This run uses the IHP SG13G2 PDK with a modified .lib file. The gates' delay, capacitance and power values were changed, so the results differ from those of the original IHP SG13G2. The other PDK files (.lef, .gds, wire RC) are unchanged.

$ cat config.mk
export PLATFORM = ihp-sg13g2
export DESIGN_NAME = fetch
export DESIGN_NICKNAME = d
export VERILOG_FILES = /design/src/rtl/riscv_defines.sv /design/src/rtl/fetch.sv
export SDC_FILE = /design/constraint.sdc
export NUM_CORES = 1
export LEC_CHECK = 0
export BUFFER_PORTS_ARGS = -buffer_cell sg13g2_buf_2
export CAP_MARGIN = 0
export CORE_MARGIN = 20
export CORE_UTILIZATION = 51
export DETAILED_ROUTE_END_ITERATION = 8
export HOLD_SLACK_MARGIN = 0.15
export LIB_FILES = /design/modified/sg13g2_stdcell_typ_1p20V_25C.lib
export PLACE_DENSITY_LB_ADDON = 0.08
export SLEW_MARGIN = 40
export SYNTH_ARGS = -nofsm -noshare
export SYNTH_HDL_FRONTEND = slang
export SYNTH_SLANG_ARGS = --single-unit
$ cat constraint.sdc
create_clock -name clk_i -period 6.3 [get_ports clk_i]
set_input_delay 1.26 -clock clk_i [delete_from_list [all_inputs] [get_ports clk_i]]
set_output_delay 1.26 -clock clk_i [all_outputs]
set_load 0.01 [all_outputs]
$ cat src/rtl/riscv_defines.sv
// Shared RISC-V front-end definitions: fetch FSM states and the bubble encoding.
package riscv_defines;

    typedef enum logic [1:0] {
        S_REQ  = 2'd0,
        S_WAIT = 2'd1,
        S_HOLD = 2'd2
    } fetch_state_t;

    // addi x0,x0,0
    localparam logic [31:0] NOP_ENCODING = 32'h0000_0013;

endpackage

$ cat src/rtl/fetch.sv
// Instruction fetch stage: one outstanding imem request, one-entry response buffer, IF/ID register.
// Optional FETCH_MISALIGN_CHECK_EN: misaligned redirects raise fetch_fault_o and halt requests.
module fetch
    import riscv_defines::*;
#(
    parameter logic [31:0] RESET_PC  = 32'h0000_0000,
    parameter logic [31:0] NOP_INSTR = NOP_ENCODING
) (
    input  logic        clk_i,
    input  logic        rst_i,
    output logic        imem_req_o,
    output logic [31:0] imem_addr_o,
    input  logic        imem_gnt_i,
    input  logic        imem_rvalid_i,
    input  logic [31:0] imem_rdata_i,
    input  logic        redirect_i,
    input  logic [31:0] redirect_pc_i,
    input  logic        stall_i,
    input  logic        flush_i,
    output logic [31:0] instr_o,
    output logic [31:0] pc_o,
    output logic        instr_valid_o,
    output logic        fetch_fault_o
);

    fetch_state_t state_q;
    logic [31:0]  fetch_pc_q;
    logic [31:0]  req_pc_q;
    logic         kill_q;
    logic [31:0]  buf_instr_q;
    logic [31:0]  buf_pc_q;
    logic [31:0]  instr_q, instr_d;
    logic [31:0]  pc_q, pc_d;
    logic         valid_q, valid_d;
    logic         fault_q;

    logic         redirect_ok;
    logic [31:0]  redirect_target;
    logic         granted;

`ifdef FETCH_MISALIGN_CHECK_EN
    assign redirect_ok     = (redirect_pc_i[1:0] == 2'b00);
    assign redirect_target = redirect_pc_i;
`else
    logic unused_redirect_lsbs;
    assign unused_redirect_lsbs = ^redirect_pc_i[1:0];
    assign redirect_ok          = 1'b1;
    assign redirect_target      = {redirect_pc_i[31:2], 2'b00};
`endif

    assign imem_req_o    = (state_q == S_REQ) && !fault_q;
    assign imem_addr_o   = fetch_pc_q;
    assign granted       = imem_req_o && imem_gnt_i;

    assign instr_o       = instr_q;
    assign pc_o          = pc_q;
    assign instr_valid_o = valid_q;
    assign fetch_fault_o = fault_q;

    // A redirect in the same cycle as a response also kills it, since that word is from the old stream.
    always_comb begin
        instr_d = instr_q;
        pc_d    = pc_q;
        valid_d = valid_q;
        if (flush_i) begin
            instr_d = NOP_INSTR;
            pc_d    = 32'h0;
            valid_d = 1'b0;
        end else if (!stall_i) begin
            instr_d = NOP_INSTR;
            valid_d = 1'b0;
            if (state_q == S_WAIT && imem_rvalid_i && !kill_q && !redirect_i) begin
                instr_d = imem_rdata_i;
                pc_d    = req_pc_q;
                valid_d = 1'b1;
            end else if (state_q == S_HOLD && !redirect_i) begin
                instr_d = buf_instr_q;
                pc_d    = buf_pc_q;
                valid_d = 1'b1;
            end
        end
    end

    always_ff @(posedge clk_i or posedge rst_i) begin
        if (rst_i) begin
            state_q     <= S_REQ;
            fetch_pc_q  <= RESET_PC;
            req_pc_q    <= 32'h0;
            kill_q      <= 1'b0;
            buf_instr_q <= 32'h0;
            buf_pc_q    <= 32'h0;
            instr_q     <= NOP_INSTR;
            pc_q        <= 32'h0;
            valid_q     <= 1'b0;
            fault_q     <= 1'b0;
        end else begin
            instr_q <= instr_d;
            pc_q    <= pc_d;
            valid_q <= valid_d;

            case (state_q)
                S_REQ: begin
                    if (granted) begin
                        req_pc_q <= fetch_pc_q;
                        kill_q   <= redirect_i;
                        state_q  <= S_WAIT;
                    end
                end
                S_WAIT: begin
                    if (imem_rvalid_i) begin
                        kill_q <= 1'b0;
                        if (kill_q || redirect_i || !stall_i) begin
                            state_q <= S_REQ;
                        end else begin
                            buf_instr_q <= imem_rdata_i;
                            buf_pc_q    <= req_pc_q;
                            state_q     <= S_HOLD;
                        end
                    end else if (redirect_i) begin
                        kill_q <= 1'b1;
                    end
                end
                S_HOLD: begin
                    if (redirect_i || !stall_i) begin
                        state_q <= S_REQ;
                    end
                end
                default: state_q <= S_REQ;
            endcase

            // A rejected (misaligned) redirect keeps the old fetch_pc and latches the fault.
            if (redirect_i) begin
                if (redirect_ok) begin
                    fetch_pc_q <= redirect_target;
                    fault_q    <= 1'b0;
                end else begin
                    fault_q    <= 1'b1;
                end
            end else if (granted) begin
                fetch_pc_q <= fetch_pc_q + 32'd4;
            end
        end
    end

endmodule

$ cat ihp-sg13g2_excerpts/config.mk
# Some lines of ihp-sg13g2/config.mk
# The design's config.mk overrides what is set with ?=.
export DONT_USE_CELLS += \
sg13g2_lgcp_1 \
sg13g2_sighold \
sg13g2_slgcp_1 \
sg13g2_dfrbp_2
export IO_PLACER_V ?= Metal2
export IO_PLACER_H ?= Metal3
export CORE_MARGIN ?= 17.5
export PLACE_DENSITY ?= 0.65
export MIN_ROUTING_LAYER    ?= Metal2
export MAX_ROUTING_LAYER    ?= Metal5
$ cat ihp-sg13g2_excerpts/tech.lef
# Some lines of ihp-sg13g2/lef/sg13g2_tech.lef
LAYER Metal1
  TYPE ROUTING ;
  DIRECTION HORIZONTAL ;
  PITCH 0.42 ;
  WIDTH 0.16 ;
END Metal1
LAYER Metal2
  TYPE ROUTING ;
  DIRECTION VERTICAL ;
  PITCH 0.48 ;
  WIDTH 0.20 ;
END Metal2
LAYER Metal3
  TYPE ROUTING ;
  DIRECTION HORIZONTAL ;
  PITCH 0.42 ;
  WIDTH 0.20 ;
END Metal3
LAYER Metal4
  TYPE ROUTING ;
  DIRECTION VERTICAL ;
  PITCH 0.48 ;
  WIDTH 0.20 ;
END Metal4
LAYER Metal5
  TYPE ROUTING ;
  DIRECTION HORIZONTAL ;
  PITCH 0.42 ;
  WIDTH 0.20 ;
END Metal5
# Some lines of ihp-sg13g2/lef/sg13g2_stdcell.lef
SITE CoreSite
  CLASS CORE ;
  SIZE 0.48 BY 3.78 ;
END CoreSite
$ cat ihp-sg13g2_excerpts/setRC.tcl
# Some lines of ihp-sg13g2/setRC.tcl
# kohm/um and pF/um, for estimates until the routed wires are extracted.
set_layer_rc -layer Metal2 -resistance 2.53519E-03 -capacitance 1.69121E-04
set_layer_rc -layer Metal3 -resistance 1.54329E-03 -capacitance 1.82832E-04
set_layer_rc -layer Metal4 -resistance 6.31424E-04 -capacitance 1.66454E-04
set_layer_rc -layer Metal5 -resistance 6.84051E-04 -capacitance 8.57431E-05
set_wire_rc -signal -resistance 2.07259E-03 -capacitance 1.73072E-04
set_wire_rc -clock -resistance 2.48603E-03 -capacitance 1.44812E-04
$ cat ihp-sg13g2_excerpts/modified/cells.lib
/* modified .lib: these are not the original PDK's values */
/* Excerpt of the modified library that the flow read. Cells: for some kinds of gate, the type with
   the most total area after synthesis (run 1). Some cells of the worst setup path after synthesis
   (run 1) are included. Some of that path's arcs have their delay table, with only the index points
   near the path's slews and loads. Where several tables fit an arc's edges, the slowest sets its
   delay; tables that set no delay on this path are left out. The other tables are samples, cut to
   their first index points. Other cells, attributes and tables are omitted. */
/* /design/modified/sg13g2_stdcell_typ_1p20V_25C.lib (modified) */
library (sg13g2_stdcell_typ_1p20V_25C) {
  delay_model : table_lookup;
  capacitive_load_unit (1,pf);
  leakage_power_unit : "1pW";
  time_unit : "1ns";
  voltage_unit : "1V";
  nom_voltage : 1.2;
  power_lut_template (POWER_7x7ds1) {
    variable_1 : input_transition_time;
    variable_2 : total_output_net_capacitance;
  }
  lu_table_template (TIMING_DELAY_7x7ds1) {
    variable_1 : input_net_transition;
    variable_2 : total_output_net_capacitance;
  }
  power_lut_template (passive_POWER_7x1ds1) {
    variable_1 : input_transition_time;
  }
  cell (sg13g2_a221oi_1) {
    area : 14.5152;
    cell_leakage_power : 55.2496;
    pin (Y) {
      direction : "output";
      function : "!((A1*A2)+(B1*B2)+C1)";
      timing () {
        related_pin : "A1";
        timing_sense : negative_unate;
        timing_type : combinational;
        cell_rise (TIMING_DELAY_7x7ds1) {
          index_1 ("0.0186, 0.0966");
          index_2 ("0.001, 0.0234");
          values ( \
            "0.102518, 0.295056", \
            "0.129732, 0.324288" \
          );
        }
      }
    }
    pin (A1) {
      direction : "input";
      capacitance : 0.00210625;
    }
    pin (A2) {
      direction : "input";
      capacitance : 0.00213175;
    }
    pin (B1) {
      direction : "input";
      capacitance : 0.00207642;
    }
    pin (B2) {
      direction : "input";
      capacitance : 0.00214462;
    }
    pin (C1) {
      direction : "input";
      capacitance : 0.00202769;
    }
  }
  cell (sg13g2_and2_2) {
    area : 10.8864;
    pin (X) {
      direction : "output";
      function : "(A*B)";
      timing () {
        related_pin : "B";
        timing_sense : positive_unate;
        timing_type : combinational;
        cell_rise (TIMING_DELAY_7x7ds1) {
          index_1 ("0.0186, 0.0966, 0.174");
          index_2 ("0.001, 0.0468");
          values ( \
            "0.126981, 0.2414", \
            "0.176379, 0.291836", \
            "0.212574, 0.33061" \
          );
        }
      }
    }
    pin (A) {
      direction : "input";
      capacitance : 0.00175166;
    }
    pin (B) {
      direction : "input";
      capacitance : 0.00176172;
    }
  }
  cell (sg13g2_and4_1) {
    area : 14.5152;
    cell_leakage_power : 94.1836;
    pin (X) {
      direction : "output";
      function : "(A*B*C*D)";
    }
    pin (A) {
      direction : "input";
      capacitance : 0.00163514;
    }
    pin (B) {
      direction : "input";
      capacitance : 0.0017221;
    }
    pin (C) {
      direction : "input";
      capacitance : 0.00171892;
    }
    pin (D) {
      direction : "input";
      capacitance : 0.00172441;
    }
  }
  cell (sg13g2_buf_1) {
    area : 7.2576;
    pin (X) {
      direction : "output";
      function : "A";
      timing () {
        related_pin : "A";
        timing_sense : positive_unate;
        timing_type : combinational;
        cell_fall (TIMING_DELAY_7x7ds1) {
          index_1 ("0.0186, 0.0966");
          index_2 ("0.001, 0.0234");
          values ( \
            "0.0711427, 0.145653", \
            "0.1154, 0.191884" \
          );
        }
      }
    }
    pin (A) {
      direction : "input";
      capacitance : 0.00237656;
    }
  }
  cell (sg13g2_buf_16) {
    area : 45.36;
    cell_leakage_power : 498.74;
    pin (X) {
      direction : "output";
      function : "A";
      timing () {
        related_pin : "A";
        timing_sense : positive_unate;
        timing_type : combinational;
        cell_rise (TIMING_DELAY_7x7ds1) {
          index_1 ("0.0186, 0.0966");
          index_2 ("0.001, 0.3744");
          values ( \
            "0.075559, 0.175422", \
            "0.126373, 0.227848" \
          );
        }
      }
    }
    pin (A) {
      direction : "input";
      capacitance : 0.0179024;
    }
  }
  cell (sg13g2_buf_8) {
    area : 23.5872;
    pin (X) {
      direction : "output";
      function : "A";
      timing () {
        related_pin : "A";
        timing_sense : positive_unate;
        timing_type : combinational;
        cell_rise (TIMING_DELAY_7x7ds1) {
          index_1 ("0.0966, 0.174");
          index_2 ("0.001, 0.1872, 0.312");
          values ( \
            "0.126466, 0.226388, 0.285408", \
            "0.159673, 0.262246, 0.321138" \
          );
        }
      }
    }
    pin (A) {
      direction : "input";
      capacitance : 0.00899407;
    }
  }
  cell (sg13g2_dfrbpq_1) {
    area : 48.9888;
    cell_leakage_power : 265.468;
    pin (Q) {
      direction : "output";
      function : "IQ";
      timing () {
        related_pin : "CLK";
        timing_sense : non_unate;
        timing_type : rising_edge;
        cell_rise (TIMING_DELAY_7x7ds1) {
          index_1 ("0.0186, 0.0966");
          index_2 ("0.001, 0.0234, 0.039");
          values ( \
            "0.287614, 0.407663, 0.487364", \
            "0.356745, 0.477852, 0.557767" \
          );
        }
      }
    }
    pin (CLK) {
      direction : "input";
      capacitance : 0.00202187;
      internal_power () {
        rise_power (passive_POWER_7x1ds1) {
          index_1 ("0.0186, 0.0966, 0.174");
          values ( \
            "0.00872697, 0.0084218, 0.00844265" \
          );
        }
      }
    }
    pin (D) {
      direction : "input";
      capacitance : 0.00103632;
    }
    pin (RESET_B) {
      direction : "input";
      capacitance : 0.00371326;
    }
    ff (IQ,IQN) {
      clear : "RESET_B'";
      clocked_on : "CLK";
      next_state : "D";
    }
  }
  cell (sg13g2_inv_1) {
    area : 5.4432;
    cell_leakage_power : 40.322;
    pin (Y) {
      direction : "output";
      function : "!(A)";
      timing () {
        related_pin : "A";
        timing_sense : negative_unate;
        timing_type : combinational;
        cell_rise (TIMING_DELAY_7x7ds1) {
          index_1 ("0.0186, 0.0966");
          index_2 ("0.001, 0.0234");
          values ( \
            "0.0341374, 0.140929", \
            "0.0661234, 0.211449" \
          );
        }
      }
    }
    pin (A) {
      direction : "input";
      capacitance : 0.00229396;
    }
  }
  cell (sg13g2_mux2_1) {
    area : 18.144;
    cell_leakage_power : 86.2186;
    pin (X) {
      direction : "output";
      function : "(!S*A0)+(S*A1)";
      timing () {
        related_pin : "S";
        timing_sense : negative_unate;
        timing_type : combinational;
        when : "(A0 * !A1)";
        cell_fall (TIMING_DELAY_7x7ds1) {
          index_1 ("0.0186, 0.0966");
          index_2 ("0.001, 0.0234");
          values ( \
            "0.23979, 0.354103", \
            "0.297546, 0.411735" \
          );
        }
      }
      internal_power () {
        related_pin : "S";
        rise_power (POWER_7x7ds1) {
          index_1 ("0.0186, 0.0966, 0.174");
          index_2 ("0.001, 0.0234");
          values ( \
            "0.00526453, 0.00548527", \
            "0.00521155, 0.0054211", \
            "0.00519345, 0.00536194" \
          );
        }
      }
    }
    pin (A0) {
      direction : "input";
      capacitance : 0.00275274;
    }
    pin (A1) {
      direction : "input";
      capacitance : 0.00285576;
    }
    pin (S) {
      direction : "input";
      capacitance : 0.00499981;
    }
  }
  cell (sg13g2_nand2_1) {
    area : 7.2576;
    cell_leakage_power : 56.8719;
    pin (Y) {
      direction : "output";
      function : "!(A*B)";
      timing () {
        related_pin : "A";
        timing_sense : negative_unate;
        timing_type : combinational;
        cell_rise (TIMING_DELAY_7x7ds1) {
          index_1 ("0.0186, 0.0966, 0.174");
          index_2 ("0.001, 0.0234, 0.039");
          values ( \
            "0.0293062, 0.11205, 0.167824", \
            "0.0563802, 0.167072, 0.224835", \
            "0.0698913, 0.210667, 0.27533" \
          );
        }
      }
    }
    pin (A) {
      direction : "input";
      capacitance : 0.00204901;
    }
    pin (B) {
      direction : "input";
      capacitance : 0.00211447;
    }
  }
  cell (sg13g2_nor3_1) {
    area : 9.072;
    cell_leakage_power : 43.7387;
    pin (Y) {
      direction : "output";
      function : "!(A+B+C)";
      internal_power () {
        related_pin : "C";
        rise_power (POWER_7x7ds1) {
          index_1 ("0.0186, 0.0966, 0.174");
          index_2 ("0.001, 0.0234, 0.039");
          values ( \
            "0.00233686, 0.00259391, 0.00258885", \
            "0.00223066, 0.00242514, 0.00243701", \
            "0.00232331, 0.00238127, 0.00239359" \
          );
        }
      }
    }
    pin (A) {
      direction : "input";
      capacitance : 0.00204747;
    }
    pin (B) {
      direction : "input";
      capacitance : 0.00205514;
    }
    pin (C) {
      direction : "input";
      capacitance : 0.00197116;
    }
  }
  cell (sg13g2_nor3_2) {
    area : 16.3296;
    pin (Y) {
      direction : "output";
      function : "!(A+B+C)";
      timing () {
        related_pin : "A";
        timing_sense : negative_unate;
        timing_type : combinational;
        cell_rise (TIMING_DELAY_7x7ds1) {
          index_1 ("0.0966, 0.174, 0.3294");
          index_2 ("0.001, 0.0468");
          values ( \
            "0.134744, 0.428657", \
            "0.15588, 0.459523", \
            "0.182517, 0.51518" \
          );
        }
      }
    }
    pin (A) {
      direction : "input";
      capacitance : 0.00391659;
    }
    pin (B) {
      direction : "input";
      capacitance : 0.00391122;
    }
    pin (C) {
      direction : "input";
      capacitance : 0.00378886;
    }
  }
  cell (sg13g2_o21ai_1) {
    area : 9.072;
    cell_leakage_power : 96.2464;
    pin (Y) {
      direction : "output";
      function : "!((A1+A2)*B1)";
      timing () {
        related_pin : "A1";
        timing_sense : negative_unate;
        timing_type : combinational;
        cell_rise (TIMING_DELAY_7x7ds1) {
          index_1 ("0.0186, 0.0966");
          index_2 ("0.001, 0.0234");
          values ( \
            "0.0875624, 0.292951", \
            "0.124906, 0.335402" \
          );
        }
      }
    }
    pin (A1) {
      direction : "input";
      capacitance : 0.00343898;
    }
    pin (A2) {
      direction : "input";
      capacitance : 0.00340741;
    }
    pin (B1) {
      direction : "input";
      capacitance : 0.00327382;
    }
  }
  cell (sg13g2_or4_1) {
    area : 14.5152;
    cell_leakage_power : 95.5639;
    pin (X) {
      direction : "output";
      function : "(A+B+C+D)";
      timing () {
        related_pin : "A";
        timing_sense : positive_unate;
        timing_type : combinational;
        cell_rise (TIMING_DELAY_7x7ds1) {
          index_1 ("0.0186, 0.0966");
          index_2 ("0.001, 0.0234");
          values ( \
            "0.0803845, 0.163257", \
            "0.13165, 0.21434" \
          );
        }
      }
    }
    pin (A) {
      direction : "input";
      capacitance : 0.00238082;
    }
    pin (B) {
      direction : "input";
      capacitance : 0.00229738;
    }
    pin (C) {
      direction : "input";
      capacitance : 0.00226724;
    }
    pin (D) {
      direction : "input";
      capacitance : 0.00219171;
    }
  }
  cell (sg13g2_tielo) {
    area : 7.2576;
    cell_leakage_power : 33.5518;
    pin (L_LO) {
      direction : "output";
      function : "0";
    }
  }
  cell (sg13g2_xor2_1) {
    area : 14.5152;
    cell_leakage_power : 96.1048;
    pin (X) {
      direction : "output";
      function : "(A^B)";
      timing () {
        related_pin : "A";
        timing_sense : non_unate;
        timing_type : combinational;
        cell_rise (TIMING_DELAY_7x7ds1) {
          index_1 ("0.0186, 0.0966");
          index_2 ("0.001, 0.0234");
          values ( \
            "0.0692969, 0.224987", \
            "0.103061, 0.264045" \
          );
        }
      }
    }
    pin (A) {
      direction : "input";
      capacitance : 0.00591763;
    }
    pin (B) {
      direction : "input";
      capacitance : 0.00528968;
    }
  }
}
The following results are with the modified .lib, not the original.
# Use of the excerpt's cells after synthesis (run 1)
# synth_cell_usage
cell_type	n	area_um2
dfrbpq_1	188	9209.9
mux2_1	125	2268.0
nor3_1	65	589.7
a221oi_1	29	420.9
buf_16	7	317.5
o21ai_1	34	308.4
nand2_1	38	275.8
buf_1	33	239.5
inv_1	40	217.7
buf_8	9	212.3
xor2_1	12	174.2
and4_1	7	101.6
nor3_2	3	49.0
or4_1	3	43.5
and2_2	1	10.9
tielo	1	7.3
other types (20)	160	1681.8
all cells	755	16128.1

# Worst setup path after synthesis (run 1), arc by arc
# Ideal clock, no wire load.
# synth_path_start
kind	input-to-reg
input_arrival_ns	1.2600
# synth_arcs
cell_type	arc	edge_in_out	in_slew_ns	fanout	load_cap_pF	arc_delay_ns	t_out_ns
buf_1	A to X	fall to fall	0.0000	9	0.0211	0.1271	1.3871
nor3_2	A to Y	fall to rise	0.0986	1	0.0091	0.1876	1.5747
buf_8	A to X	rise to rise	0.1564	8	0.0339	0.1701	1.7448
and2_2	B to X	rise to rise	0.0491	1	0.0182	0.1894	1.9343
buf_16	A to X	rise to rise	0.0843	8	0.1193	0.1504	2.0847
buf_16	A to X	rise to rise	0.0616	10	0.0505	0.1169	2.2016
mux2_1	S to X	rise to fall	0.0382	1	0.0010	0.2546	2.4562
# synth_path_end
t_arrival_ns	2.4562
required_ns	6.0613
path_slack_ns	3.6051

The following results are with the modified .lib, not the original.
==> results of run 1 <==
[power breakdown]
part           switching, W  total, W  internal [W]
Clock              0.000329  0.000845      0.000516
Combinational      0.000131  0.000273      0.000142
Sequential         0.000110   0.00168       0.00157
Total              0.000569   0.00280       0.00223
[cell families (layout without fill, tap and decap cells)]
kind of cell           Yosys count  in the layout
XOR/XNOR                        23             23
multiplexers                   125            125
buffers and inverters          105            350
other                            1              5
AND/OR/NAND/NOR                211            211
flip-flops                     188            188
AO/OA/AOI/OAI                  102            102
[worst max-delay path: cells and delay by family]
kind	cells	cell delay [ns]
mux	1	0.40
buf+inv	4	1.06
simple gates	3	1.01
[cell type report]
cell class / instances / area, sq um / share of cell area
multi-input cells: 461 / 5770 / 0.305
repair buffers: 257 / 2160 / 0.114
tie cells: 5 / 36.3 / 0.00192
clock buffers: 49 / 1500 / 0.0795
clock inverters: 4 / 21.8 / 0.00115
inverters: 40 / 218 / 0.0115
flip-flops and latches: 188 / 9210 / 0.487
[stage by stage]
step	worst slack [ns]	util	instance area, sq um	power, W
after floorplan	0.260	-	16200	0.00187
final	2.85	0.613	18900	0.00280
after global placement	2.34	0.563	17400	0.00195
after detailed placement	2.26	0.563	17400	0.00196
after CTS	2.81	0.613	18900	0.00282
after global routing	2.63	0.613	18900	0.00293
[cell usage after synthesis, drive strengths merged]
| library cell | count | share of area |
|---|---|---|
| a21o | 30 | 0.024 |
| a21oi | 5 | 0.0031 |
| a221oi | 29 | 0.026 |
| a22oi | 4 | 0.0027 |
| and2 | 5 | 0.0029 |
| and3 | 4 | 0.0031 |
| and4 | 7 | 0.0063 |
| buf | 65 | 0.057 |
| dfrbpq | 188 | 0.57 |
| inv | 40 | 0.013 |
| mux2 | 125 | 0.14 |
| nand2 | 38 | 0.017 |
| nand2b | 4 | 0.0022 |
| nand3 | 18 | 0.010 |
| nand3b | 2 | 0.0016 |
| nand4 | 12 | 0.0081 |
| nor2 | 8 | 0.0038 |
| nor2b | 39 | 0.022 |
| nor3 | 68 | 0.040 |
| o21ai | 34 | 0.019 |
| or2 | 1 | 0.00056 |
| or3 | 2 | 0.0016 |
| or4 | 3 | 0.0027 |
| tielo | 1 | 0.00045 |
| xnor2 | 11 | 0.0099 |
| xor2 | 12 | 0.011 |
[sequential cells by signal (all words and copies together), names as in the netlist]
signal	count
instr_o	32
buf_pc_q	30
req_pc_q	30
pc_o	30
buf_instr_q	32
kill_q	1
imem_addr_o	30
state_q	2
instr_valid_o	1
[final timing paths]
check                               from               to  slack [ns]  cells after the start
max in group asynchronous          rst_i  imem_addr_o[31]        3.71                      7
max reg2reg                   state_q[1]  buf_instr_q[25]        3.18                      7
min                           instr_o[4]       instr_o[4]        0.51                      2
max                        imem_rvalid_i  buf_instr_q[25]        2.85                      8
min reg2reg                   instr_o[4]       instr_o[4]        0.51                      2
min in group asynchronous          rst_i  buf_instr_q[26]        1.39                      3
[routing by layer]
layer | GRT usage | vias to the layer above
Metal5 | 0 | -
Metal4 | 0.000370 | 2
Metal3 | 0.139 | 116
Metal2 | 0.200 | 2931
Metal1 | - | 3294
==> key figures, run 1 <==
Status
  • Status: finished, violations left
  • Failing checks: max-fanout violations

Synthesis
  • #FFs+latches synth: about 190
  • Largest family of logic cells by synthesized area: multiplexers
  • Synth Instances: between 700 and 800
  • Ys Warns: 1
  • Seq/Total Area, Yosys: 0.571
  • Complex-gate fraction of the synthesized area: 0.0747
  • Mux contribution to synthesized area: 0.141
  • Simple-gate portion of the synthesized area: 0.122
  • Mapped Area: 16,100 sq um
  • Distinct cell type count after synthesis: 36
  • XOR/XNOR Fraction of Synth Area: 0.0207
  • Synthesized area per cell: 21.4 sq um

STA
  • Fmax: roughly 290 MHz
  • Clk_skew: 0.00525 ns
  • Fin Hold WS: between 0.5 and 0.6 ns
  • Hold Fails Final Rpt: 0
  • Max-slew violations: 0
  • Pins over their fanout limit: 1
  • Setup TNS: 0 ns
  • Fin crit share: 0.548
  • Final min period: ~3.5 ns
  • Setup Viol. Count Final: 0
  • Worst slew pin tran: 0.636 ns
  • Slew headroom: 0.746
  • RSZ-0062 raised after global routing: no

Global routing
  • Total track usage: 0.0834
  • Antenna violations before repair: 0
  • Total gr overflow: 0
  • Vias in the first global route: roughly 7,000
  • Pin count of the biggest net entering global routing: 17
  • Global-route wire length before repair: approximately 47,000 microns

Cells and area
  • Commonest non-fill, non-tap cell in the layout: dfrbpq_1
  • P&R area growth vs syn: 17.3%
  • Fill count: 1,536
  • Final net count: 1,073
  • Fraction of layout cells with a size suffix above 1: 0.218
  • Final non-filler cell total: around 1,000
  • Most frequent cells in the layout: dfrbpq_1, buf_2, mux2_1
  • Ant. Diodes: 0

Floorplan
  • Die width: approximately 220 microns
  • Tap cells: 0
  • Row Count: 46
  • Die height: between 200 and 250 microns
  • Core area: roughly 31,000 sq um
  • IO Pins: 170
  • Initial Util: 0.522
  • Die area: approximately 47,000 sq um

Detailed routing
  • DR vias/cell: around 6.3
  • Routed vias: roughly 6,300
  • Total routed wirelength: 29,500 microns
  • Initial DRC Count: around 300
  • Wire length on Metal3: 14,000 microns
  • Residual DRC: 0
  • DRT Metal2 WL: 15,000 microns
  • Drt pass-1 iters: 4
  • Top Metal Used: Metal5
  • Routed len/inst: between 20 and 30 microns
  • Final antenna-violating net count: 0
  • WL Metal4: just over 600 microns

Placed design
  • Final HPWL DP: approximately 23,000 microns
  • I/O Buffers: 162
  • Placed insts: about 950
  • GPL Wtd Cong: around 0.56

Clocking
  • Postcts setup bufs: 0
  • Cts repair resizes: 0
  • Clk Latency, worst-skew pair: approximately 0.53 ns
  • CTS root buffer: buf_8
  • Hold_buf cts: 0
  • H-Tree Depth: 5
  • Clock tree buffer depth: 3
  • Clock-pin slew on the worst setup and hold paths: about 0.040 ns
  • CTS buffer count: 49
  • TritonCTS clock tree: built
  • CTS Sinks: between 150 and 200

Critical path
  • Largest stage delay on the critical path: roughly 0.42 ns
  • Crit path max fanout: 8
  • Cell Chain, Critical Path: buf_2, nand3b_1, nor3_2, and2_2, buf_1, buf_1, buf_1, mux2_1
  • Startpoint Class: primary input
  • Most Frequent Cell on Critical Path: buf_1
  • CP max stage cell: nor3_2
  • WS Path Type: primary input to flip-flop
  • Critical Path AT: around 3.7 ns
  • Critical Path End Type: flip-flop
  • Worst EP required: between 6 and 7 ns

Power
  • Leakage: about 480 nW
  • Maximum vdd ir drop: ~0.0016 V
  • Power per cell area: about 150 nW/um^2

Flow run
  • Max Cap Viol: 0

Hold path
  • Path category of the worst min-delay check: flip-flop to flip-flop
(Power assumes the default switching activity.)
==> run 2, diff against run 1 <==
clock period = 2.9 ns   (was 6.3 ns; I/O delays follow)
The following results are with the modified .lib, not the original.
==> run 2 against run 1 <==
Compared with the run above: the flow still finishes with violations (max-fanout violations); largest cell class unchanged; combinational power grew 120%; count of clock-buffer cells in the layout unchanged; sequential power up 120%; clock power up 120%; critical endpoint is now instr_o[31]; cell count is 1.1% higher.
==> key figures, run 2 (same netlist as run 1, synthesis figures left out) <==
Detailed routing
  • Residual DRC: 0 (unchanged)
  • Final antenna-violating net count: 0 (unchanged)
  • Initial DRC Count: 307 (+0.66%)
  • DRT Metal2 WL: 15,200 microns (+1.6%)
  • Routed vias: 6,449 (+1.7%)
  • Routed len/inst: 29.9 microns (+1.6%)
  • WL Metal4: 797 microns (+30%)
  • Drt pass-1 iters: 4 (unchanged)
  • Wire length on Metal3: 14,300 microns (+2.8%)
  • DR vias/cell: 6.35 (+0.57%)
  • Total routed wirelength: 30,400 microns (+2.7%)

Power
  • Leakage: 474 nW (-0.41%)
  • Power per cell area: 321 nW/um^2 (+120%)
  • Maximum vdd ir drop: 0.00523 V (+230%)

Hold path
  • Path category of the worst min-delay check: primary input to flip-flop

Floorplan
  • Die area: 47,400 sq um (unchanged)
  • Tap cells: 0 (unchanged)
  • Core area: 30,900 sq um (unchanged)
  • IO Pins: 170 (unchanged)
  • Row Count: 46 (unchanged)
  • Die width: 218 microns (unchanged)
  • Initial Util: 0.522 (unchanged)
  • Die height: 218 microns (unchanged)

Critical path
  • Most Frequent Cell on Critical Path: buf_1
  • CP Buf/Inv Count: 4 (unchanged)
  • CP max stage cell: dfrbpq_1
  • Critical Path End Type: flip-flop
  • Critical Path AT: 2.66 ns (-1.08 ns)
  • Largest stage delay on the critical path: 0.41 ns (about the same)
  • Startpoint Class: flip-flop
  • Worst EP required: 3.16 ns (-3.43 ns)
  • Cell Chain, Critical Path: nand3b_1, nor3_2, buf_1, buf_2, buf_1, buf_1, a221oi_1, nor3_1
  • WS Path Type: flip-flop to flip-flop
  • Worst path top cell family by delay: buffers and inverters
  • Crit path max fanout: 8 (unchanged)

Cells and area
  • Ant. Diodes: 0 (unchanged)
  • Fraction of layout cells with a size suffix above 1: 0.224 (+0.00552)
  • P&R area growth vs syn: 18.1%
  • Final non-filler cell total: 1,015 (+1.1%)
  • Most frequent cells in the layout: dfrbpq_1, buf_2, mux2_1
  • Fill count: 1,513 (-1.5%)
  • Final net count: 1,084 (+1.0%)
  • Commonest non-fill, non-tap cell in the layout: dfrbpq_1

Global routing
  • Most used routing layer: Metal2
  • Grt Metal4 use: 0.00194 (+0.00157)
  • Vias in the first global route: 6,939 (+1.0%)
  • Total track usage: 0.0853 (+0.00187)
  • Total gr overflow: 0 (unchanged)
  • Global-route wire length before repair: 47,500 microns (+1.9%)
  • Metal3 GRT Util: 0.140 (+0.000933)
  • Pin count of the biggest net entering global routing: 17 (unchanged)
  • Global-route track usage on Metal2: 0.206 (+0.00574)
  • Antenna violations before repair: 0 (unchanged)

Clocking
  • CTS Sinks: 188 (unchanged)
  • H-Tree Depth: 5 (unchanged)
  • Clock tree buffer depth: 3 (unchanged)
  • Postcts setup bufs: 0 (unchanged)
  • CTS root buffer: buf_8
  • CTS buffer count: 49 (unchanged)
  • Clock-pin slew on the worst setup and hold paths: 0.04 ns (about the same)
  • Cts repair resizes: 0 (unchanged)
  • Hold_buf cts: 0 (unchanged)
  • TritonCTS clock tree: built
  • Clk Latency, worst-skew pair: 0.54 ns (about the same)

STA
  • Worst Setup Slack, final: 0.500 ns (-2.35 ns)
  • Setup Viol. Count Final: 0 (unchanged)
  • RSZ-0062 raised after global routing: no
  • Fin crit share: 0.827
  • Setup TNS: 0 ns (unchanged)
  • Worst slew pin tran: 0.587 ns (-0.0492 ns)
  • Clk_skew: 0.00714 ns (+0.00189 ns)
  • Final min period: 2.40 ns
  • Max-slew violations: 0 (unchanged)
  • Hold Fails Final Rpt: 0 (unchanged)
  • Slew headroom: 0.766 (+0.0196)
  • Fmax: between 400 and 500 MHz
  • Pins over their fanout limit: 1 (unchanged)

Status
  • Failing checks: max-fanout violations
  • Status: finished, violations left

Placed design
  • Pre-CTS setup slack: 0.353 ns (-1.90 ns)
  • Final HPWL DP: 23,900 microns (+3.0%)
  • GPL Wtd Cong: 0.564 (+1.3%)
  • Placed insts: 962 (+1.2%)
  • I/O Buffers: 162 (unchanged)

Flow run
  • Max Cap Viol: 0 (unchanged)
==> run 2: where the power goes <==
part | internal [W] | switching (W)
Combinational | 0.000312 | 0.000292
Sequential | 0.00341 | 0.000249
Clock | 0.00112 | 0.000718
Total | 0.00484 | 0.00126
==> run 2: layer usage <==
| metal | share of wire | vias up |
|---|---|---|
| Metal3 | 0.47 | 137 |
| Metal2 | 0.50 | 2991 |
| Metal5 | 0 | - |
| Metal4 | 0.026 | 0 |
| Metal1 | - | 3321 |
==> run 2: tightest hold or removal path: stages <==
cell and delay (ns):
buf_2 0.08, nand2_1 0.05, o21ai_1 0.05
==> run 2: final timing paths <==
check / from / end / slack (ns) / cells past startpoint
worst max-delay path: state_q[1] / instr_o[31] / 0.50 / 8
worst min-delay path: redirect_pc_i[5] / imem_addr_o[5] / 0.29 / 3
worst max register to register: state_q[1] / instr_o[31] / 0.50 / 8
worst min register to register: instr_o[4] / instr_o[4] / 0.51 / 2
max in group asynchronous: rst_i / req_pc_q[4] / 1.57 / 5
min in group asynchronous: rst_i / pc_o[20] / 0.68 / 3
==> run 2: metrics by stage <==
step | utilization | instance area (sq um) | hold slack (ns) | power [W]
finish | 0.617 | 19000 | 0.289 | 0.00610
global route | 0.617 | 19000 | 0.269 | 0.00638
CTS | 0.617 | 19000 | 0.268 | 0.00615
detailed placement | 0.567 | 17500 | 0.499 | 0.00429
global placement | 0.567 | 17500 | 0.475 | 0.00425
floorplan | - | 16200 | 0.454 | 0.00402
==> run 2: area by class of cell <==
cell class,instances,area (sq um),share of cell area
inverters,40,223,0.0117
clock inverters,4,21.8,0.00114
tie cells,5,36.3,0.00191
multi-input cells,461,5770,0.303
clock buffers,49,1500,0.0790
repair buffers,268,2270,0.119
flip-flops and latches,188,9210,0.484
==> run 3, diff against run 2 <==
ABC_AREA = 1   (was unset)
CORE_UTILIZATION = 55   (was 51)
clock period = 2.5 ns   (was 2.9 ns; I/O delays follow)
The following results are with the modified .lib, not the original.
==> run 3 against run 2 <==
Compared with the run above: the run ends with max-fanout violations, negative setup slack unresolved; total power grew 21%; worst setup slack lost 1.5 ns; combinational power grew 53%; global-route usage grew 1.1 points; clock skew grew 0.00069 ns; synthesized area shrank 7.0%; first-iteration DRC count grew 21%; fmax shrank 31%; sequential share of layout area is essentially flat; count of clock-buffer cells in the layout is the same; non-clock buffer count grew 84; largest power group unchanged; highest routed layer is now Metal5.
==> key figures, run 3 <==
Status
  • Status: finished, violations left
  • Failing checks: max-fanout violations, negative setup slack

Cells and area
  • Final net count: 1,248 (+15%)
  • Fill count: 1,145 (-24%)
  • Commonest non-fill, non-tap cell in the layout: dfrbpq_1
  • Ant. Diodes: 0 (unchanged)
  • Fraction of layout cells with a size suffix above 1: 0.219 (-0.00500)
  • P&R area growth vs syn: 27.1%
  • Fin area: 19,100 sq um (+0.11%)
  • Most frequent cells in the layout: dfrbpq_1, buf_2, buf_1
  • Area of the multi-input gates: 4830 sq um (-16%)
  • Register area: 9220 sq um (about the same)

Power
  • Sequential Power Share: 0.584 (-0.016)
  • Clock power frac: 0.290 (-0.011)
  • Power per cell area: 388 nW/um^2 (+21%)
  • Combinational Power Share: 0.125 (+0.026)
  • Net load switching power: 0.00167 W (+32%)
  • Switching share of total power: 0.226 (+0.0194)
  • Maximum vdd ir drop: 0.0132 V (+150%)
  • Leakage: 310 nW (-35%)
  • Cell Int Power: 0.00572 W (+18%)

Detailed routing
  • Top Metal Used: Metal5
  • WL Metal4: 775 microns (-2.8%)
  • Drt pass-1 iters: 5 (+1)
  • DR vias/cell: 6.08 (-4.2%)
  • Initial DRC Count: 371 (+21%)
  • Wire length on Metal3: 14,900 microns (+3.6%)
  • Residual DRC: 0 (unchanged)
  • DRT Metal2 WL: 16,400 microns (+7.6%)
  • Total routed wirelength: 32,000 microns (+5.5%)
  • Routed len/inst: 27.1 microns (-9.3%)
  • Routed vias: 7,180 (+11%)
  • Final antenna-violating net count: 0 (unchanged)

Synthesis
  • Count leader, synth: dfrbpq_1
  • Top-area cell type share of the netlist area: 0.614 (+0.0432)
  • Mapped Area: 15,000 sq um (-7.0%)
  • Seq/Total Area, Yosys: 0.614 (+0.0432)
  • Area leader, netlist: dfrbpq_1
  • #FFs+latches synth: 188 (unchanged)
  • Synth Instances: 833 (+10%)
  • Top_reg_cell synth: dfrbpq_1
  • Distinct cell type count after synthesis: 24 (-33%)
  • Commonest cells in the netlist: dfrbpq_1, o21ai_1, nand2_1
  • Synthesized area per cell: 18.0 sq um (-16%)
  • Ranking of synthesized cells by area: dfrbpq_1, o21ai_1, a22oi_1
  • Ys Warns: 1 (unchanged)

Clocking
  • Hold_buf cts: 0 (unchanged)
  • H-Tree Depth: 5 (unchanged)
  • Clock-pin slew on the worst setup and hold paths: 0.04 ns (about the same)
  • TritonCTS clock tree: built
  • CTS root buffer: buf_8
  • CTS Sinks: 188 (unchanged)
  • CTS buffer count: 49 (unchanged)
  • Clk Latency, worst-skew pair: 0.53 ns (about the same)
  • Clock tree buffer depth: 3 (unchanged)

Global routing
  • Total track usage: 0.0962 (+0.0109)
  • Total gr overflow: 0 (unchanged)
  • Global-route wire length before repair: 47,700 microns (+0.48%)
  • Vias in the first global route: 7,316 (+5.4%)
  • Antenna violations before repair: 0 (unchanged)
  • Pin count of the biggest net entering global routing: 17 (unchanged)

Floorplan
  • Tap cells: 0 (unchanged)
  • Row Count: 42 (-8.7%)
  • IO Pins: 170 (unchanged)
  • Die height: 205 microns (-5.8%)
  • Initial Util: 0.574 (+0.0515)
  • Core area: 26,100 sq um (-15%)
  • Die width: 205 microns (-5.8%)
  • Die area: 42,100 sq um (-11%)

Hold path
  • Path category of the worst min-delay check: primary input to flip-flop

Placed design
  • I/O Buffers: 162 (unchanged)
  • GPL Wtd Cong: 0.584 (+3.5%)
  • Placed cell area: 17,100 sq um (-2.5%)
  • Pre-CTS setup slack: -0.816 ns (-1.17 ns)
  • Final HPWL DP: 23,500 microns (-1.7%)

STA
  • Final min period: 3.47 ns (+1.08 ns)
  • Setup Viol. Count Final: 17 (+17)
  • Hold Fails Final Rpt: 0 (unchanged)
  • Worst slew pin tran: 0.450 ns (-0.137 ns)
  • Clk_skew: 0.00783 ns (+0.000688 ns)
  • Slew headroom: 0.820 (+0.0545)
  • Max-slew violations: 0 (unchanged)
  • RSZ-0062 raised after global routing: yes
  • Worst Setup Slack, final: -0.975 ns (-1.48 ns)
  • Fmax: 288 MHz (-31%)
  • Pins over their fanout limit: 1 (unchanged)
  • Fin Hold WS: 0.221 ns (-0.0684 ns)
  • Fin crit share: 1.39 (+0.562)

Critical path
  • Worst EP required: 2.79 ns (-0.37 ns)
  • WS Path Type: flip-flop to flip-flop
  • Critical Path AT: 3.77 ns (+1.11 ns)
  • Largest stage delay on the critical path: 0.37 ns (-0.04 ns)
  • Most Frequent Cell on Critical Path: buf_1
  • Critical Path End Type: flip-flop
  • Startpoint Class: flip-flop
  • Crit path max fanout: 3 (-5)
  • CP max stage cell: dfrbpq_2

Flow run
  • Max Cap Viol: 0 (unchanged)
-- run 3: cell type report --
cell class              count  area share
flip-flops and latches    188       0.484
tie cells                   5     0.00190
clock inverters             5     0.00143
clock buffers              49      0.0789
multi-input cells         493       0.254
inverters                  88      0.0264
repair buffers            352       0.154
-- run 3: per-stage QoR --
| stage | TNS (ns) | std cells | util | total power (W) |
|---|---|---|---|---|
| 2_1_floorplan | -4.31 | 837 | - | 0.00479 |
| 3_3_place_gp | -2.47 | 1069 | 0.653 | 0.00513 |
| 3_5_place_dp | -3.84 | 1069 | 0.653 | 0.00520 |
| 4_1_cts | -4.21 | 1133 | 0.715 | 0.00736 |
| 5_1_grt | -14.25 | 1180 | 0.729 | 0.00773 |
| 6_report | -10.61 | 1180 | 0.729 | 0.00739 |
-- run 3: worst max-delay path: cells and delay by family (launching register included) --
family | cells | cell delay [ns]
compound gates | 2 | 0.23
buf+inv | 26 | 2.49
simple gates | 1 | 0.13
flops | 1 | 0.37
-- run 3: metal layers --
layer,global-route usage,vias to the layer above
Metal1,-,3674
Metal5,0,-
Metal3,0.160,135
Metal2,0.232,3367
Metal4,0,4
-- run 3: power by group through the flow --
stage / Sequential, W / Clock [W] / Combinational, W
3_3_place_gp: 0.00432 / 0 / 0.000807
4_1_cts: 0.00432 / 0.00217 / 0.000871
6_report: 0.00432 / 0.00215 / 0.000924
3_5_place_dp: 0.00435 / 0 / 0.000844
2_1_floorplan: 0.00430 / 0 / 0.000491
5_1_grt: 0.00438 / 0.00230 / 0.00106
-- run 3: what timing repair did --
item	CTS	global route
endpoints found under the setup margin	10	16
pin swaps	6	11
setup buffers	11	52
resized for setup	4	12
-- run 3: worst paths after layout --
check	from	end	slack (ns)	cells after the start
worst min register to register	buf_instr_q[1]	buf_instr_q[1]	0.50	2
worst max-delay path	imem_addr_o[4]	imem_addr_o[5]	-0.97	29
worst min-delay path	stall_i	buf_pc_q[12]	0.22	2
min in group asynchronous	rst_i	pc_o[9]	0.39	2
max in group asynchronous	rst_i	buf_instr_q[5]	1.27	5
worst max register to register	imem_addr_o[4]	imem_addr_o[5]	-0.97	29
-- run 3: kinds of logic (layout without fill, tap and decap cells) --
family / count (synthesis) / after routing / synth area share
AOI/OAI and AO/OA: 242 / 242 / 0.157
and+or+nand+nor: 204 / 204 / 0.109
DFF: 188 / 188 / 0.614
buffers and inverters: 151 / 494 / 0.0650
muxes: 36 / 36 / 0.0436
xor gates and xnor gates: 11 / 11 / 0.0106
other: 1 / 5 / 0.000484
